This design was run with modified .lib files in place of the original ASAP7 PDK's. Gate delays, capacitances and power were changed (see the excerpt below), so these are not the results of the original ASAP7. The PDK's .lef, .gds and wire RC files are unchanged.

===== config.mk =====
export PLATFORM = asap7
export DESIGN_NAME = counter_ctrl
export DESIGN_NICKNAME = d
export VERILOG_FILES = /design/src/rtl/counter_ctrl.sv
export SDC_FILE = /design/constraint.sdc
export NUM_CORES = 1
export LEC_CHECK = 0
export CELL_PAD_IN_SITES_DETAIL_PLACEMENT = 2
export CELL_PAD_IN_SITES_GLOBAL_PLACEMENT = 2
export CORE_AREA = 1.2 1.2 10.3 10.5
export CORNER = TC
export DETAILED_ROUTE_END_ITERATION = 12
export DIE_AREA = 0 0 11.5 11.7
export DONT_BUFFER_PORTS = 1
export PLACE_DENSITY_LB_ADDON = 0.25
export SLEW_MARGIN = 20
export SYNTH_ARGS = -nofsm -noshare
export SYNTH_HDL_FRONTEND = slang
export SYNTH_SLANG_ARGS = --single-unit
export TC_NLDM_LIB_FILES = /design/modified/asap7sc7p5t_AO_RVT_TT_nldm_211120.lib /design/modified/asap7sc7p5t_INVBUF_RVT_TT_nldm_220122.lib /design/modified/asap7sc7p5t_OA_RVT_TT_nldm_211120.lib /design/modified/asap7sc7p5t_SIMPLE_RVT_TT_nldm_211120.lib /design/modified/asap7sc7p5t_SEQ_RVT_TT_nldm_220123.lib

===== constraint.sdc =====
# times in ps, capacitances in fF
create_clock -name clk -period 280 [get_ports clk]
set_input_delay 28 -clock clk [delete_from_list [all_inputs] [get_ports clk]]
set_output_delay 28 -clock clk [all_outputs]
set_load 5 [all_outputs]

===== src/rtl/counter_ctrl.sv =====
// counter_ctrl -- bounded up/down run counter with a small run-control FSM.
//
// A run is started from IDLE with start=1; the bounds and mode are latched at
// that edge and stay fixed until the next accepted start. The count then
// walks between lo and hi according to the latched mode:
//   00 wrap-up, 01 wrap-down, 10 bounce, 11 one-shot up.
// stop aborts a run (done pulse), pause freezes it, and an inverted bound
// pair (lo > hi) rejects the start with an err pulse.
//
// Ports:
//   clk, rst           clock (rising edge), async active-high reset
//   start/stop/pause   run control levels, sampled every edge
//   cfg_lo/cfg_hi      N-bit unsigned bounds, cfg_mode 2-bit mode
//   count, dir         registered count and direction (1 = up)
//   busy               state is UP or DOWN
//   done, err          single-cycle pulses (run end / rejected start)
//   laps               wraps/turnarounds in the current run, saturating at 255
module counter_ctrl #(
  parameter int N = 4
) (
  input  logic         clk,
  input  logic         rst,
  input  logic         start,
  input  logic         stop,
  input  logic         pause,
  input  logic [N-1:0] cfg_lo,
  input  logic [N-1:0] cfg_hi,
  input  logic [1:0]   cfg_mode,
  output logic [N-1:0] count,
  output logic         dir,
  output logic         busy,
  output logic         done,
  output logic         err,
  output logic [7:0]   laps
);

  typedef enum logic [1:0] {IDLE, UP, DOWN} state_e;

  localparam logic [1:0] M_WRAP_UP = 2'b00;
  localparam logic [1:0] M_WRAP_DN = 2'b01;
  localparam logic [1:0] M_BOUNCE  = 2'b10;
  localparam logic [1:0] M_ONESHOT = 2'b11;

  localparam logic [N-1:0] ONE = {{(N-1){1'b0}}, 1'b1};

  state_e       state_q, state_d;
  logic [N-1:0] count_q, count_d;
  logic         dir_q, dir_d;
  logic [7:0]   laps_q, laps_d;
  logic [N-1:0] lo_q, lo_d;
  logic [N-1:0] hi_q, hi_d;
  logic [1:0]   mode_q, mode_d;
  logic         done_q, done_d;
  logic         err_q, err_d;
  logic [7:0]   laps_inc;

  // Saturating lap increment.
  assign laps_inc = (laps_q == 8'hFF) ? laps_q : laps_q + 8'd1;

  always_comb begin
    state_d = state_q;
    count_d = count_q;
    dir_d   = dir_q;
    laps_d  = laps_q;
    lo_d    = lo_q;
    hi_d    = hi_q;
    mode_d  = mode_q;
    done_d  = 1'b0;
    err_d   = 1'b0;

    case (state_q)
      IDLE: begin
        if (start) begin
          if (cfg_lo <= cfg_hi) begin
            lo_d   = cfg_lo;
            hi_d   = cfg_hi;
            mode_d = cfg_mode;
            laps_d = 8'd0;
            if (cfg_mode == M_WRAP_DN) begin
              state_d = DOWN;
              count_d = cfg_hi;
              dir_d   = 1'b0;
            end else begin
              state_d = UP;
              count_d = cfg_lo;
              dir_d   = 1'b1;
            end
          end else begin
            err_d = 1'b1;
          end
        end
      end

      UP: begin
        if (stop) begin
          state_d = IDLE;
          done_d  = 1'b1;
        end else if (!pause) begin
          if (count_q < hi_q) begin
            count_d = count_q + ONE;
          end else begin
            case (mode_q)
              M_BOUNCE: begin
                state_d = DOWN;
                dir_d   = 1'b0;
                // lo == hi means there is no room to step back: hold.
                count_d = (lo_q == hi_q) ? hi_q : hi_q - ONE;
                laps_d  = laps_inc;
              end
              M_ONESHOT: begin
                state_d = IDLE;
                done_d  = 1'b1;
              end
              default: begin
                count_d = lo_q;
                laps_d  = laps_inc;
              end
            endcase
          end
        end
      end

      DOWN: begin
        if (stop) begin
          state_d = IDLE;
          done_d  = 1'b1;
        end else if (!pause) begin
          if (count_q > lo_q) begin
            count_d = count_q - ONE;
          end else if (mode_q == M_BOUNCE) begin
            state_d = UP;
            dir_d   = 1'b1;
            count_d = (lo_q == hi_q) ? lo_q : lo_q + ONE;
            laps_d  = laps_inc;
          end else begin
            count_d = hi_q;
            laps_d  = laps_inc;
          end
        end
      end

      default: state_d = IDLE;
    endcase
  end

  always_ff @(posedge clk or posedge rst) begin
    if (rst) begin
      state_q <= IDLE;
      count_q <= '0;
      dir_q   <= 1'b1;
      laps_q  <= 8'd0;
      lo_q    <= '0;
      hi_q    <= '0;
      mode_q  <= 2'b00;
      done_q  <= 1'b0;
      err_q   <= 1'b0;
    end else begin
      state_q <= state_d;
      count_q <= count_d;
      dir_q   <= dir_d;
      laps_q  <= laps_d;
      lo_q    <= lo_d;
      hi_q    <= hi_d;
      mode_q  <= mode_d;
      done_q  <= done_d;
      err_q   <= err_d;
    end
  end

  assign count = count_q;
  assign dir   = dir_q;
  assign busy  = (state_q != IDLE);
  assign done  = done_q;
  assign err   = err_q;
  assign laps  = laps_q;

endmodule


===== asap7_excerpts/config.mk =====
# From asap7/config.mk (excerpt)
# A value set with ?= is a default, which the design's own settings replace.
export DONT_USE_CELLS          = *x1p*_ASAP7* *xp*_ASAP7*
export DONT_USE_CELLS          += SDF* ICG*
export IO_PLACER_H             ?= M4
export IO_PLACER_V             ?= M5
export PLACE_DENSITY ?= 0.60
export MIN_ROUTING_LAYER       ?= M2
export MIN_CLK_ROUTING_LAYER   ?= M4
export MAX_ROUTING_LAYER       ?= M7

===== asap7_excerpts/tech.lef =====
# From asap7/lef/asap7_tech_1x_201209.lef (excerpt)
LAYER M1
  TYPE ROUTING ;
  DIRECTION VERTICAL ;
  PITCH 0.036 ;
  WIDTH 0.018 ;
END M1
LAYER M2
  TYPE ROUTING ;
  DIRECTION HORIZONTAL ;
  WIDTH 0.018 ;
  PITCH 0.045 0.036 ;
END M2
LAYER M3
  TYPE ROUTING ;
  DIRECTION VERTICAL ;
  PITCH 0.036 ;
  WIDTH 0.018 ;
END M3
LAYER M4
  TYPE ROUTING ;
  DIRECTION HORIZONTAL ;
  PITCH 0.048 ;
  WIDTH 0.024 ;
END M4
LAYER M5
  TYPE ROUTING ;
  DIRECTION VERTICAL ;
  PITCH 0.048 ;
  WIDTH 0.024 ;
END M5
LAYER M6
  TYPE ROUTING ;
  DIRECTION HORIZONTAL ;
  PITCH 0.064 ;
  WIDTH 0.032 ;
END M6
LAYER M7
  TYPE ROUTING ;
  DIRECTION VERTICAL ;
  PITCH 0.064 ;
  WIDTH 0.032 ;
  TYPE ROUTING ;
  DIRECTION VERTICAL ;
END M7
# From asap7/lef/asap7sc7p5t_28_R_1x_220121a.lef (excerpt)
SITE asap7sc7p5t
  CLASS CORE ;
  SIZE 0.054 BY 0.270 ;
END asap7sc7p5t

===== asap7_excerpts/setRC.tcl =====
# From asap7/setRC.tcl (excerpt)
# Resistance in kohm and capacitance in fF, per um of wire. Final timing uses extracted values instead.
set_layer_rc -layer M2 -resistance 4.62311E-02 -capacitance 1.84542E-01
set_layer_rc -layer M3 -resistance 3.63251E-02 -capacitance 1.53955E-01
set_layer_rc -layer M4 -resistance 2.03083E-02 -capacitance 1.89434E-01
set_layer_rc -layer M5 -resistance 1.93005E-02 -capacitance 1.71593E-01
set_layer_rc -layer M6 -resistance 1.18619E-02 -capacitance 1.76146E-01
set_layer_rc -layer M7 -resistance 1.25311E-02 -capacitance 1.47030E-01
set_wire_rc -signal -resistance 3.23151E-02 -capacitance 1.73323E-01
set_wire_rc -clock -resistance 5.13971E-02 -capacitance 1.44549E-01

===== asap7_excerpts/modified/cells.lib =====
/* Modified .lib (not the original ASAP7 values) */
/* An excerpt, not the whole library; the values are the modified ones that the flow read. Cells:
   for some kinds of gate, the type with the most total area after synthesis of the first run. It
   also covers part of the worst setup path after layout of the first run. Delay tables are given
   for some arcs of that path, cut to the rows and columns near its slews and loads. The other
   tables are samples, cut to their first index points. All files have the units and conditions of
   the first. Other cells, attributes and tables are omitted. */
/* /design/modified/asap7sc7p5t_AO_RVT_TT_nldm_211120.lib (modified) */
library (asap7sc7p5t_AO_RVT_TT_nldm_211120) {
  delay_model : table_lookup;
  capacitive_load_unit (1,ff);
  leakage_power_unit : "1pW";
  time_unit : "1ps";
  voltage_unit : "1V";
  input_threshold_pct_fall : 50;
  input_threshold_pct_rise : 50;
  nom_voltage : 0.7;
  output_threshold_pct_fall : 50;
  output_threshold_pct_rise : 50;
  slew_lower_threshold_pct_fall : 10;
  slew_lower_threshold_pct_rise : 10;
  slew_upper_threshold_pct_fall : 90;
  slew_upper_threshold_pct_rise : 90;
  lu_table_template (delay_template_7x7_x1) {
    variable_1 : input_net_transition;
    variable_2 : total_output_net_capacitance;
  }
  cell (AO21x1_ASAP7_75t_R) {
    area : 0.08748;
    leakage_power () {
      value : 208.693;
    }
    pin (Y) {
      direction : output;
      function : "(A1 * A2) + (B)";
      max_capacitance : 46.08;
    }
    pin (A1) {
      direction : input;
      capacitance : 0.750634;
      rise_capacitance : 0.750634;
      fall_capacitance : 0.739097;
    }
    pin (A2) {
      direction : input;
      capacitance : 0.769527;
      rise_capacitance : 0.769527;
      fall_capacitance : 0.768973;
    }
    pin (B) {
      direction : input;
      capacitance : 0.770495;
      rise_capacitance : 0.762088;
      fall_capacitance : 0.770495;
    }
  }
  cell (AOI211x1_ASAP7_75t_R) {
    area : 0.17496;
    pin (Y) {
      direction : output;
      function : "(!A1 * !B * !C) + (!A2 * !B * !C)";
      max_capacitance : 46.08;
      timing () {
        related_pin : "A2";
        timing_sense : negative_unate;
        timing_type : combinational;
        cell_rise (delay_template_7x7_x1) {
          index_1 ("10, 20");
          index_2 ("2.88, 5.76, 11.52, 23.04");
          values ( \
            "18.7634, 30.2875, 53.2617, 99.1578", \
            "20.2553, 31.8229, 54.8215, 100.709" \
          );
        }
      }
    }
    pin (A1) {
      direction : input;
      capacitance : 1.10883;
      rise_capacitance : 1.09804;
      fall_capacitance : 1.10883;
    }
    pin (A2) {
      direction : input;
      capacitance : 1.22183;
      rise_capacitance : 1.20052;
      fall_capacitance : 1.22183;
    }
    pin (B) {
      direction : input;
      capacitance : 1.18891;
      rise_capacitance : 1.1704;
      fall_capacitance : 1.18891;
    }
    pin (C) {
      direction : input;
      capacitance : 1.30166;
      rise_capacitance : 1.30166;
      fall_capacitance : 1.30074;
    }
  }
}
/* /design/modified/asap7sc7p5t_INVBUF_RVT_TT_nldm_220122.lib (modified) */
library (asap7sc7p5t_INVBUF_RVT_TT_nldm_211120) {
  lu_table_template (delay_template_7x7_x1) {
    variable_1 : input_net_transition;
    variable_2 : total_output_net_capacitance;
  }
  cell (BUFx4f_ASAP7_75t_R) {
    area : 0.11664;
    leakage_power () {
      value : 562.075;
    }
    pin (Y) {
      direction : output;
      function : "A";
      max_capacitance : 184.32;
      timing () {
        related_pin : "A";
        timing_sense : positive_unate;
        timing_type : combinational;
        cell_rise (delay_template_7x7_x1) {
          index_1 ("5, 10, 20");
          index_2 ("2.88, 5.76, 11.52");
          values ( \
            "12.5033, 14.9873, 19.5789", \
            "13.7869, 16.3147, 20.9117", \
            "16.2994, 18.7966, 23.3661" \
          );
        }
      }
    }
    pin (A) {
      direction : input;
      capacitance : 1.44603;
      rise_capacitance : 1.44603;
      fall_capacitance : 1.4454;
    }
  }
  cell (INVx1_ASAP7_75t_R) {
    area : 0.04374;
    leakage_power () {
      value : 112.549;
    }
    pin (Y) {
      direction : output;
      function : "!A";
      max_capacitance : 46.08;
      timing () {
        related_pin : "A";
        timing_sense : negative_unate;
        timing_type : combinational;
        cell_rise (delay_template_7x7_x1) {
          index_1 ("20, 40");
          index_2 ("1.44, 2.88, 5.76");
          values ( \
            "9.16116, 12.6988, 19.4745", \
            "12.4192, 16.9417, 23.9771" \
          );
        }
      }
    }
    pin (A) {
      direction : input;
      capacitance : 0.725316;
      rise_capacitance : 0.725316;
      fall_capacitance : 0.724987;
    }
  }
}
/* /design/modified/asap7sc7p5t_OA_RVT_TT_nldm_211120.lib (modified) */
library (asap7sc7p5t_OA_RVT_TT_nldm_211120) {
  lu_table_template (delay_template_7x7_x1) {
    variable_1 : input_net_transition;
    variable_2 : total_output_net_capacitance;
  }
  power_lut_template (power_template_7x7_x1) {
    variable_1 : input_transition_time;
    variable_2 : total_output_net_capacitance;
  }
  cell (OA21x2_ASAP7_75t_R) {
    area : 0.10206;
    leakage_power () {
      value : 490.789;
    }
    pin (Y) {
      direction : output;
      function : "(A1 * B) + (A2 * B)";
      max_capacitance : 92.16;
      timing () {
        related_pin : "A2";
        timing_sense : positive_unate;
        timing_type : combinational;
        cell_rise (delay_template_7x7_x1) {
          index_1 ("10, 20");
          index_2 ("1.44, 2.88");
          values ( \
            "11.6382, 13.5853", \
            "13.2932, 15.2581" \
          );
        }
      }
      internal_power () {
        related_pin : "B";
        when : "(!A1 * A2)";
        rise_power (power_template_7x7_x1) {
          index_1 ("5, 10, 20");
          index_2 ("1.44, 2.88");
          values ( \
            "0.300356, 0.31487", \
            "0.293953, 0.30803", \
            "0.286717, 0.293233" \
          );
        }
      }
    }
    pin (A1) {
      direction : input;
      capacitance : 0.532497;
      rise_capacitance : 0.525259;
      fall_capacitance : 0.532497;
    }
    pin (A2) {
      direction : input;
      capacitance : 0.561495;
      rise_capacitance : 0.560567;
      fall_capacitance : 0.561495;
    }
    pin (B) {
      direction : input;
      capacitance : 0.549748;
      rise_capacitance : 0.549748;
      fall_capacitance : 0.542507;
    }
  }
}
/* /design/modified/asap7sc7p5t_SIMPLE_RVT_TT_nldm_211120.lib (modified) */
library (asap7sc7p5t_SIMPLE_RVT_TT_nldm_211120) {
  lu_table_template (delay_template_7x7_x1) {
    variable_1 : input_net_transition;
    variable_2 : total_output_net_capacitance;
  }
  power_lut_template (power_template_7x7_x1) {
    variable_1 : input_transition_time;
    variable_2 : total_output_net_capacitance;
  }
  cell (AND3x1_ASAP7_75t_R) {
    area : 0.08748;
    leakage_power () {
      value : 127.965;
    }
    pin (Y) {
      direction : output;
      function : "(A * B * C)";
      max_capacitance : 46.08;
    }
    pin (A) {
      direction : input;
      capacitance : 0.707706;
      rise_capacitance : 0.706922;
      fall_capacitance : 0.707706;
    }
    pin (B) {
      direction : input;
      capacitance : 0.663618;
      rise_capacitance : 0.663618;
      fall_capacitance : 0.649321;
    }
    pin (C) {
      direction : input;
      capacitance : 0.662748;
      rise_capacitance : 0.662748;
      fall_capacitance : 0.647132;
    }
  }
  cell (AND4x1_ASAP7_75t_R) {
    area : 0.10206;
    pin (Y) {
      direction : output;
      function : "(A * B * C * D)";
      max_capacitance : 46.08;
      timing () {
        related_pin : "B";
        timing_sense : positive_unate;
        timing_type : combinational;
        cell_rise (delay_template_7x7_x1) {
          index_1 ("80, 160");
          index_2 ("0.72, 1.44, 2.88");
          values ( \
            "34.4738, 37.9937, 43.9194", \
            "41.9527, 45.6082, 51.5656" \
          );
        }
      }
    }
    pin (A) {
      direction : input;
      capacitance : 0.713544;
      rise_capacitance : 0.712156;
      fall_capacitance : 0.713544;
    }
    pin (B) {
      direction : input;
      capacitance : 0.663025;
      rise_capacitance : 0.663025;
      fall_capacitance : 0.649403;
    }
    pin (C) {
      direction : input;
      capacitance : 0.659165;
      rise_capacitance : 0.659165;
      fall_capacitance : 0.643308;
    }
    pin (D) {
      direction : input;
      capacitance : 0.681335;
      rise_capacitance : 0.681335;
      fall_capacitance : 0.665762;
    }
  }
  cell (NAND2x1_ASAP7_75t_R) {
    area : 0.08748;
    leakage_power () {
      value : 225.352;
    }
    pin (Y) {
      direction : output;
      function : "(!A) + (!B)";
      max_capacitance : 46.08;
      timing () {
        related_pin : "B";
        timing_sense : negative_unate;
        timing_type : combinational;
        cell_fall (delay_template_7x7_x1) {
          index_1 ("5, 10, 20, 40");
          index_2 ("2.88, 5.76, 11.52");
          values ( \
            "9.87232, 16.2205, 28.8839", \
            "11.0992, 17.4785, 30.1082", \
            "13.6642, 20.0089, 32.6314", \
            "17.8387, 25.2211, 37.988" \
          );
        }
      }
      internal_power () {
        related_pin : "B";
        rise_power (power_template_7x7_x1) {
          index_1 ("5, 10");
          index_2 ("0.72, 1.44, 2.88");
          values ( \
            "0.271453, 0.282251, 0.290997", \
            "0.260774, 0.269234, 0.27902" \
          );
        }
      }
    }
    pin (A) {
      direction : input;
      capacitance : 1.0991;
      rise_capacitance : 1.0991;
      fall_capacitance : 1.05891;
    }
    pin (B) {
      direction : input;
      capacitance : 1.09927;
      rise_capacitance : 1.09762;
      fall_capacitance : 1.09927;
    }
  }
  cell (NOR2x1_ASAP7_75t_R) {
    area : 0.08748;
    leakage_power () {
      value : 176.435;
    }
    pin (Y) {
      direction : output;
      function : "(!A * !B)";
      max_capacitance : 46.08;
      timing () {
        related_pin : "A";
        timing_sense : negative_unate;
        timing_type : combinational;
        cell_rise (delay_template_7x7_x1) {
          index_1 ("5, 10, 20");
          index_2 ("0.72, 1.44, 2.88");
          values ( \
            "8.26157, 10.759, 15.6791", \
            "9.60001, 12.1172, 17.0628", \
            "11.7251, 14.526, 19.4982" \
          );
        }
      }
    }
    pin (A) {
      direction : input;
      capacitance : 1.28174;
      rise_capacitance : 1.23359;
      fall_capacitance : 1.28174;
    }
    pin (B) {
      direction : input;
      capacitance : 1.30199;
      rise_capacitance : 1.30199;
      fall_capacitance : 1.29883;
    }
  }
  cell (OR3x1_ASAP7_75t_R) {
    area : 0.08748;
    leakage_power () {
      value : 194.609;
    }
    pin (Y) {
      direction : output;
      function : "(A) + (B) + (C)";
      max_capacitance : 46.08;
      timing () {
        related_pin : "C";
        timing_sense : positive_unate;
        timing_type : combinational;
        cell_fall (delay_template_7x7_x1) {
          index_1 ("10, 20, 40");
          index_2 ("0.72, 1.44, 2.88");
          values ( \
            "19.7703, 22.2161, 26.2623", \
            "21.1905, 23.6329, 27.6623", \
            "23.6983, 26.1648, 30.2221" \
          );
        }
      }
    }
    pin (A) {
      direction : input;
      capacitance : 0.63883;
      rise_capacitance : 0.63883;
      fall_capacitance : 0.636565;
    }
    pin (B) {
      direction : input;
      capacitance : 0.597307;
      rise_capacitance : 0.585082;
      fall_capacitance : 0.597307;
    }
    pin (C) {
      direction : input;
      capacitance : 0.597616;
      rise_capacitance : 0.584251;
      fall_capacitance : 0.597616;
    }
  }
  cell (TIEHIx1_ASAP7_75t_R) {
    area : 0.04374;
    leakage_power () {
      value : 1.23633;
    }
    pin (H) {
      direction : output;
      function : "1";
    }
  }
  cell (XNOR2x2_ASAP7_75t_R) {
    area : 0.16038;
    leakage_power () {
      value : 328.786;
    }
    pin (Y) {
      direction : output;
      function : "(A * B) + (!A * !B)";
      max_capacitance : 92.16;
      timing () {
        related_pin : "A";
        timing_sense : positive_unate;
        timing_type : combinational;
        when : "B";
        cell_rise (delay_template_7x7_x1) {
          index_1 ("5, 10, 20");
          index_2 ("1.44, 2.88, 5.76");
          values ( \
            "18.9925, 22.1977, 27.7022", \
            "19.9939, 23.1987, 28.7042", \
            "21.9437, 25.1379, 30.6229" \
          );
        }
      }
    }
    pin (A) {
      direction : input;
      capacitance : 0.992108;
      rise_capacitance : 0.987761;
      fall_capacitance : 0.992108;
    }
    pin (B) {
      direction : input;
      capacitance : 0.959155;
      rise_capacitance : 0.959155;
      fall_capacitance : 0.852485;
    }
  }
}
/* /design/modified/asap7sc7p5t_SEQ_RVT_TT_nldm_220123.lib (modified) */
library (asap7sc7p5t_SEQ_RVT_TT_nldm_220123) {
  lu_table_template (delay_template_7x7) {
    variable_1 : input_net_transition;
    variable_2 : total_output_net_capacitance;
  }
  power_lut_template (passive_power_template_7x1) {
    variable_1 : input_transition_time;
  }
  cell (DFFASRHQNx1_ASAP7_75t_R) {
    area : 0.37908;
    leakage_power () {
      value : 793.526;
    }
    pin (QN) {
      direction : output;
      function : "IQN";
      max_capacitance : 46.08;
      timing () {
        related_pin : "CLK";
        timing_sense : non_unate;
        timing_type : rising_edge;
        cell_fall (delay_template_7x7) {
          index_1 ("20, 40, 80");
          index_2 ("2.88, 5.76");
          values ( \
            "37.5992, 44.5836", \
            "40.5464, 47.5329", \
            "44.8212, 51.8096" \
          );
        }
      }
    }
    pin (CLK) {
      direction : input;
      capacitance : 0.541592;
      rise_capacitance : 0.541592;
      fall_capacitance : 0.539482;
      internal_power () {
        when : "(!D * !RESETN * !SETN * !QN)";
        rise_power (passive_power_template_7x1) {
          index_1 ("5, 10, 20");
          values ( \
            "0.403191, 0.398803, 0.391434" \
          );
        }
      }
    }
    pin (D) {
      direction : input;
      capacitance : 0.657164;
      rise_capacitance : 0.657164;
      fall_capacitance : 0.653743;
    }
    pin (RESETN) {
      direction : input;
      capacitance : 0.865554;
      rise_capacitance : 0.865554;
      fall_capacitance : 0.862669;
    }
    pin (SETN) {
      direction : input;
      capacitance : 1.26296;
      rise_capacitance : 1.26037;
      fall_capacitance : 1.26296;
    }
    ff (IQN,IQNN) {
      clear : "!SETN";
      clocked_on : "CLK";
      next_state : "!D";
      preset : "!RESETN";
    }
  }
}

(results with the modified .lib)
---- Cells and area after synthesis of the first run, for the excerpt's cell types ----
instances and area
  library cell      number  area (um^2)
  DFFASRHQNx1       27      10.235
  NAND2x1           25      2.187
  OA21x2            20      2.041
  AO21x1            19      1.662
  INVx1             34      1.487
  AND3x1            13      1.137
  XNOR2x2           7       1.123
  AOI211x1          5       0.875
  OR3x1             8       0.700
  NOR2x1            6       0.525
  AND4x1            4       0.408
  BUFx4f            3       0.350
  TIEHIx1           1       0.044
  other types (26)  86      11.154
  all cells         258     33.928

---- Worst setup path after layout of the first run, arc by arc ----
Loads are pin plus wire capacitance. Wire resistance can move a delay away from a plain table lookup.
launch
  path kind ............................... register to register
  clock arrival at the launching flip-flop .. 41.7 ps
arcs
  library cell  timing arc  edges         wire delay to the input (ps)  input slew (ps)  load capacitance (fF)  arc delay (ps)  output arrival (ps)
  DFFASRHQNx1   CLK -> QN   rise -> fall  0.0                           37.6             4.90                   44.9            86.6
  INVx1         A -> Y      fall -> rise  0.3                           28.2             2.66                   13.7            100.6
  NAND2x1       B -> Y      rise -> fall  0.3                           18.0             7.39                   22.5            123.4
  AND2x2        A -> Y      fall -> fall  0.9                           40.3             9.17                   37.7            162.0
  OR3x1         C -> Y      fall -> fall  0.5                           31.0             1.91                   26.3            188.7
  AOI211x1      A2 -> Y     fall -> rise  0.1                           14.0             10.30                  48.5            237.4
  AND4x1        B -> Y      rise -> rise  1.2                           100.1            0.88                   37.1            275.6
  OA21x2        A2 -> Y     rise -> rise  0.1                           14.3             0.74                   11.4            287.2
end of the path
  arrival time ............................ 287.2 ps
  required time ........................... 315.6 ps
  path slack .............................. 28.4 ps

(results with the modified .lib)
==> impl_results.md, run 1 <==
* Outcome: finished clean
* Synth top area cells: DFFASRHQNx1 30%, NAND2x1 6.4%, OA21x2 6.0%
* Grt M4 use at 1.580%
* Warnings, synthesis at 1
* Mapped Area at 33.93 sq um
* Synth area leader: DFFASRHQNx1
* Area Overhead vs Synth at 11.90%
* Ports at 31
* Synth Register Bits at 27
* Die Y at 11.70 um
* PD cells at 32140 nW/um^2
* Total power draw at 1.220 mW
* Worst path required time at approximately 320 ps
* Final Max Slew Viols at 0
* CP startpoint kind: flop
* Final setup margin at 28.39 ps
* Worst setup EP type: flop
* Critical path peak fanout at 12
* DRT antenna net count at 0
* Layout net count at 317
* Final hold violation count at 0
* Ant. Diodes at 0
* HPWL Detailed at 596.5 um
* Syn_area_per_cell at 0.1315 sq um
* IO buf count at 0
* Fmax at 3974 MHz
* Router iterations before antenna repair at 4
* Num Clock Sinks at 27
* Worst hold-check path type: input port to flop
* Synth Instances at approximately 260
* Worst skew pair latency at approximately 42 ps
* RSZ-0062 raised after global routing: no
* Post-synthesis sequential area ratio at ~30%
* Avg WL per Cell at 2.147 um
* H-tree levels at 1
* CTS Buf Count at 3
* Headroom to the max-slew limit at 49.48%
* Synth cell types at 39
* Final setup viols at 0
* Grt M2 use at 15.47%
* M3 GRT Util at ~15%
* Vias/cell at 6.869
* Largest net degree at the start of global routing at 28
* GRT Resource Usage Total at 7.040%
* Global-route wire length before repair at 1.232 mm
* VDD IR max at 0.004970 V
* Initial drt markers at 38
* Clock root buffer: BUFx2
* Die width at 11.50 um
* Final Cycle Share at 89.86%
* Share of layout cells above drive strength 1 at 34.22%
* DR vias at 2521
* Final wirelength at 788 um
* Clk buf depth at 2
* Setup Crit Path Kind: flop to flop
* Resized cells post-CTS at 0
* Tmin final at 251.6 ps
* Clock Skew at 4.822 ps
* MaxCap Viol Count at 0
* Initial cell density of the core at 42.23%
* Post-route setup TNS at 0 ps
* RD Place Congestion at ~0.56
* Pre-CTS setup slack at roughly 32 ps
* Leak Pwr at 52.98 nW
* Critical path arrival at 287 ps
* Core area at roughly 80 sq um
* Area share of the largest cell type after synthesis at between 30% and 40%
* Vias in the first global route at 2491
* DRC errors left at 0
* Clock transition at the registers of the reported paths at 38 ps
* GR peak layer: M2
* Die area at ~130 sq um
* TritonCTS clock tree: done
* Row count at 33
* GRT Residual Overflow at 0
* Worst-Margin Slew at 161.6 ps
==> kinds of logic after synthesis <==
logic type	Yosys count	share of synthesized area [%]
AOI/OAI and AO/OA	89	33.43
and+or+nand+nor	82	22.65
buffers and inverters	47	7.821
DFF	27	30.17
xor gates and xnor gates	12	5.801
other	1	0.1289
==> routing by layer <==
layer | up-vias | routed length [um]
M1 | 954 | -
M2 | 1436 | 309
M6 | 0 | 0
M7 | - | 0
M5 | 0 | 20
M4 | 25 | 52
M3 | 106 | 405
==> per-stage QoR <==
stage               hold slack (ps)  area [sq um]  utilization [%]  instances
finish                        2.209         37.97            47.25        367
global route                  2.231         37.97            47.25        367
CTS                          0.6546         37.97            47.25        367
detailed placement            31.05         36.03            44.84        340
global placement              30.49         36.03            44.84        340
floorplan                     28.84         35.06                -        284
==> report_power, final <==
part	internal (mW)	switching, mW	leakage [nW]
combinational	0.425	0.381	39.8
clock	0.0175	0.0385	0.478
sequential	0.252	0.106	12.7
==> placed cells by master, fill, tap and decap left out, types with 2 or more instances in the layout <==
cell type    synthesis  layout
AND3x1              13      13
OA21x2              20      20
NAND2x1             25      25
XNOR2x2              7       7
AO211x2              3       3
DFFASRHQNx1         27      27
AOI211x1             5       5
OR4x1                3       3
OAI21x1              2       2
OR2x2                6       6
OA211x2             10      10
OAI22x1              5       5
AOI21x1              8       8
TIEHIx1              1      27
INVx1               34      35
AO31x2               6       6
XNOR2x1              3       3
AO21x1              19      19
BUFx2                4      26
INVx2                2       2
AND2x2              12      12
AO32x1               3       3
NOR2x1               6       6
AND4x1               4       4
OR3x1                8       8
NOR2x2               2       2
AO221x1              3       3
XOR2x2               2       2
==> worst paths after layout <==
kind                                  from   endpoint  slack, ps  cells after the start
worst min register to register     laps[4]    laps[4]         29                      1
worst max-delay path            state_q[0]    laps[7]         28                      7
max in group asynchronous              rst        dir        215                      1
worst min-delay path             cfg_hi[3]        err          2                      3
min in group asynchronous              rst  mode_q[1]         18                      1
worst max register to register  state_q[0]    laps[7]         28                      7
==> critical path: stages (launching register included) <==
cell and delay (ps):
DFFASRHQNx1 45, INVx1 14, NAND2x1 23, AND2x2 38
OR3x1 26, AOI211x1 48, AND4x1 37, OA21x2 11
==> synth_stat cells (all sizes together) <==
library cell,n
AO31,6
XNOR2,10
NOR2,8
OA21,20
OAI22,5
AOI21,8
NAND3,1
AO22,1
DFFASRHQN,27
AO211,3
NAND2,26
OR2,6
TIEHI,1
OR3,8
AO32,3
OA31,1
AOI22,1
AO221,3
AND4,5
OA33,1
OR4,3
AO222,1
BUF,11
AO21,19
OA211,10
AND2,12
INV,36
OAI21,2
XOR2,2
AND3,13
AOI211,5
==> final cells by class <==
cell class | count | area (sq um)
Multi-Input combinational cell | 183 | 21.00
Fill cell | 575 | 42.38
Clock buffer | 3 | 0.2187
Tie cell | 27 | 1.181
Inverter | 36 | 1.604
Sequential cell | 27 | 10.24
Tap cell | 66 | 1.925
Clock inverter | 1 | 0.04374
Timing Repair Buffer | 24 | 1.764
==> sequential cells by signal (all words and copies together), names as in the netlist <==
signal and flops:
state_q 2, count 4, laps 8, err 1
lo_q 4, mode_q 2, dir 1, done 1
hi_q 4
==> repair_timing <==
action | in CTS | in global routing
endpoints found under the hold margin | 12 | 0
setup buffers | 0 | 0
setup endpoints to repair | 0 | 0
hold buffers | 23 | 0
(Power assumes the default switching activity.)
==> run 2: changes to the inputs <==
--- a/config.mk
+++ b/config.mk
@@ -5,10 +5,12 @@
 export SDC_FILE = /design/constraint.sdc
 export NUM_CORES = 1
 export LEC_CHECK = 0
+export CAP_MARGIN = 20
 export CELL_PAD_IN_SITES_DETAIL_PLACEMENT = 2
 export CELL_PAD_IN_SITES_GLOBAL_PLACEMENT = 2
 export CORE_AREA = 1.2 1.2 10.3 10.5
 export CORNER = TC
+export CTS_CLUSTER_DIAMETER = 8
 export DETAILED_ROUTE_END_ITERATION = 12
 export DIE_AREA = 0 0 11.5 11.7
 export DONT_BUFFER_PORTS = 1
==> constraint.sdc (replaced) <==
# times in ps, capacitances in fF
create_clock -name clk -period 280 [get_ports clk]
set_input_delay 14 -clock clk [delete_from_list [all_inputs] [get_ports clk]]
set_output_delay 14 -clock clk [all_outputs]
set_load 5 [all_outputs]
(results with the modified .lib)
==> run 2 against run 1 <==
Effect of this change: die area stayed put; worst setup slack gained 1.0 ps; sequential power hardly changed; count of clock-buffer cells in the layout unchanged; hold slack worse by 1.1 ps; register-to-register slack is essentially flat; first-iteration DRC count grew 120%; combinational power grew 1%; critical endpoint unchanged; largest cell class unchanged.
==> impl_results.md, run 2 (synthesis gave the netlist of run 1 again) <==
* Area Overhead vs Synth at 14.70%
* Clock power frac at 4.7%
* H-tree levels at 1
* Non-Filler Instances at 380
* CTS Buf Count at 3
* Clock Skew at 4.465 ps
* IO buf count at 0
* CP Cell Sequence: INVx1, NAND2x1, AND2x2, OR3x1, AOI211x1, AND4x1, OA21x2
* GRT Resource Usage Total at under 10%
* Hold WS at 1.120 ps
* M2 WL at 326 um
* Total power draw at 1.230 mW
* Worst skew pair latency at between 40 and 50 ps
* Row count at 33
* Initial cell density of the core at 42.23%
* Pre-CTS setup slack at 32.42 ps
* DRC errors left at 0
* Fmax at 3990 MHz
* Max layer used: M5
* Core area at about 80 sq um
* Core Util, Final at between 40% and 50%
* Avg WL per Cell at 2.239 um
* Largest net degree at the start of global routing at 28
* Final hold violation count at 0
* Critical path peak fanout at 12
* DR vias at 2597
* RD Place Congestion at 0.5614
* Ports at 31
* Worst setup EP type: flop
* Tmin final at 250.6 ps
* Final wirelength at 851 um
* Share of layout cells above drive strength 1 at 36.94%
* Post-CTS setup buffer count at 0
* Post-CTS Hold Fix Bufs at 36
* Clk buf depth at 2
* M4 wire length at 56 um
* TritonCTS clock tree: done
* Ant. Diodes at 0
* Worst-Margin Slew at around 160 ps
* Cell Int Power at 0.6989 mW
* Outcome: finished clean
* Die Y at 11.70 um
* Final instance area at slightly below 40 sq um
* GRT Residual Overflow at 0
* CP startpoint kind: flop
* Clock transition at the registers of the reported paths at 40 ps
* Sw Pwr at 0.5312 mW
* Final Cycle Share at about nine tenths
* Die area at 134.6 sq um
* DP Area at 36.03 sq um
* Resized cells post-CTS at 0
* Comb power frac at 66.3%
* Vias in the first global route at 2667
* Vias/cell at 6.834
* Leading cell type in the layout, fill and taps excluded: BUFx2
* Switch share at 43.18%
* VDD IR max at 0.004851 V
* Global-route wire length before repair at 1.340 mm
* Router iterations before antenna repair at 4
* WL M3 at 444 um
* Critical path arrival at 287 ps
* Reg power frac at 29.1%
* DRT antenna net count at 0
* Final setup viols at 0
* MaxCap Viol Count at 0
* Num Clock Sinks at 27
* Slowest stage delay, CP at ~47 ps
* Worst hold-check path type: input port to flop
* HPWL Detailed at 602.6 um
* Worst path required time at 317 ps
* PD cells at 31610 nW/um^2
* Headroom to the max-slew limit at 48.83%
* Initial drt markers at 83
* Slowest CP cell: AOI211x1
* Setup Crit Path Kind: flop to flop
* RSZ-0062 raised after global routing: no
* Leak Pwr at between 50 and 60 nW
* Die width at 11.50 um
* Final setup margin at 29.39 ps
* Largest register FFs at 8
* Final Max Slew Viols at 0
* Layout net count at 330
* Most frequent cells in the layout: 39 x BUFx2, 35 x INVx1, 27 x DFFASRHQNx1, 27 x TIEHIx1, 25 x NAND2x1
* Inst Count DP at 340
* Post-route setup TNS at 0 ps
* Clock root buffer: BUFx2
run 2: cell types whose count changed in the layout (fill, tap and decap cells not counted), sizes merged:
cell | previous run | this run
BUF | 27 | 40
run 2: final timing paths:
kind	startpoint	endpoint	slack, ps	cells past startpoint
setup / recovery	state_q[0]	laps[7]	29	7
hold / removal	pause	state_q[1]	1	3
setup reg to reg	state_q[0]	laps[7]	29	7
hold reg to reg	laps[4]	laps[4]	30	1
max in group asynchronous	rst	dir	229	1
min in group asynchronous	rst	mode_q[1]	4	1
run 2: metal layers:
layer	global-route usage [%]	vias up
M1	-	980
M2	16.19	1487
M3	17.45	105
M4	1.872	25
M5	1.811	0
M6	0	0
M7	0	-
run 2: critical path: cells and delay by family (launching register included):
family | cells | cell delay (ps)
buffers and inverters | 1 | 14
AO/OA/AOI/OAI | 2 | 59
AND/OR/NAND/NOR | 4 | 124
flip-flops | 1 | 45
run 2: power by group through the flow:
stage / Combinational, mW / Sequential (mW) / Clock, mW
4_1_cts: 0.812 / 0.359 / 0.0577
2_1_floorplan: 0.786 / 0.318 / 0
5_1_grt: 0.843 / 0.365 / 0.0610
3_3_place_gp: 0.757 / 0.364 / 0
3_5_place_dp: 0.764 / 0.365 / 0
6_report: 0.815 / 0.358 / 0.0574
run 2: cell type report:
class | instances | area [sq um]
Inverter | 36 | 1.604
Tie cell | 27 | 1.181
Clock buffer | 3 | 0.2187
Multi-Input combinational cell | 183 | 21.00
Sequential cell | 27 | 10.24
Timing Repair Buffer | 37 | 2.712
Clock inverter | 1 | 0.04374
Tap cell | 66 | 1.925
Fill cell | 568 | 41.44
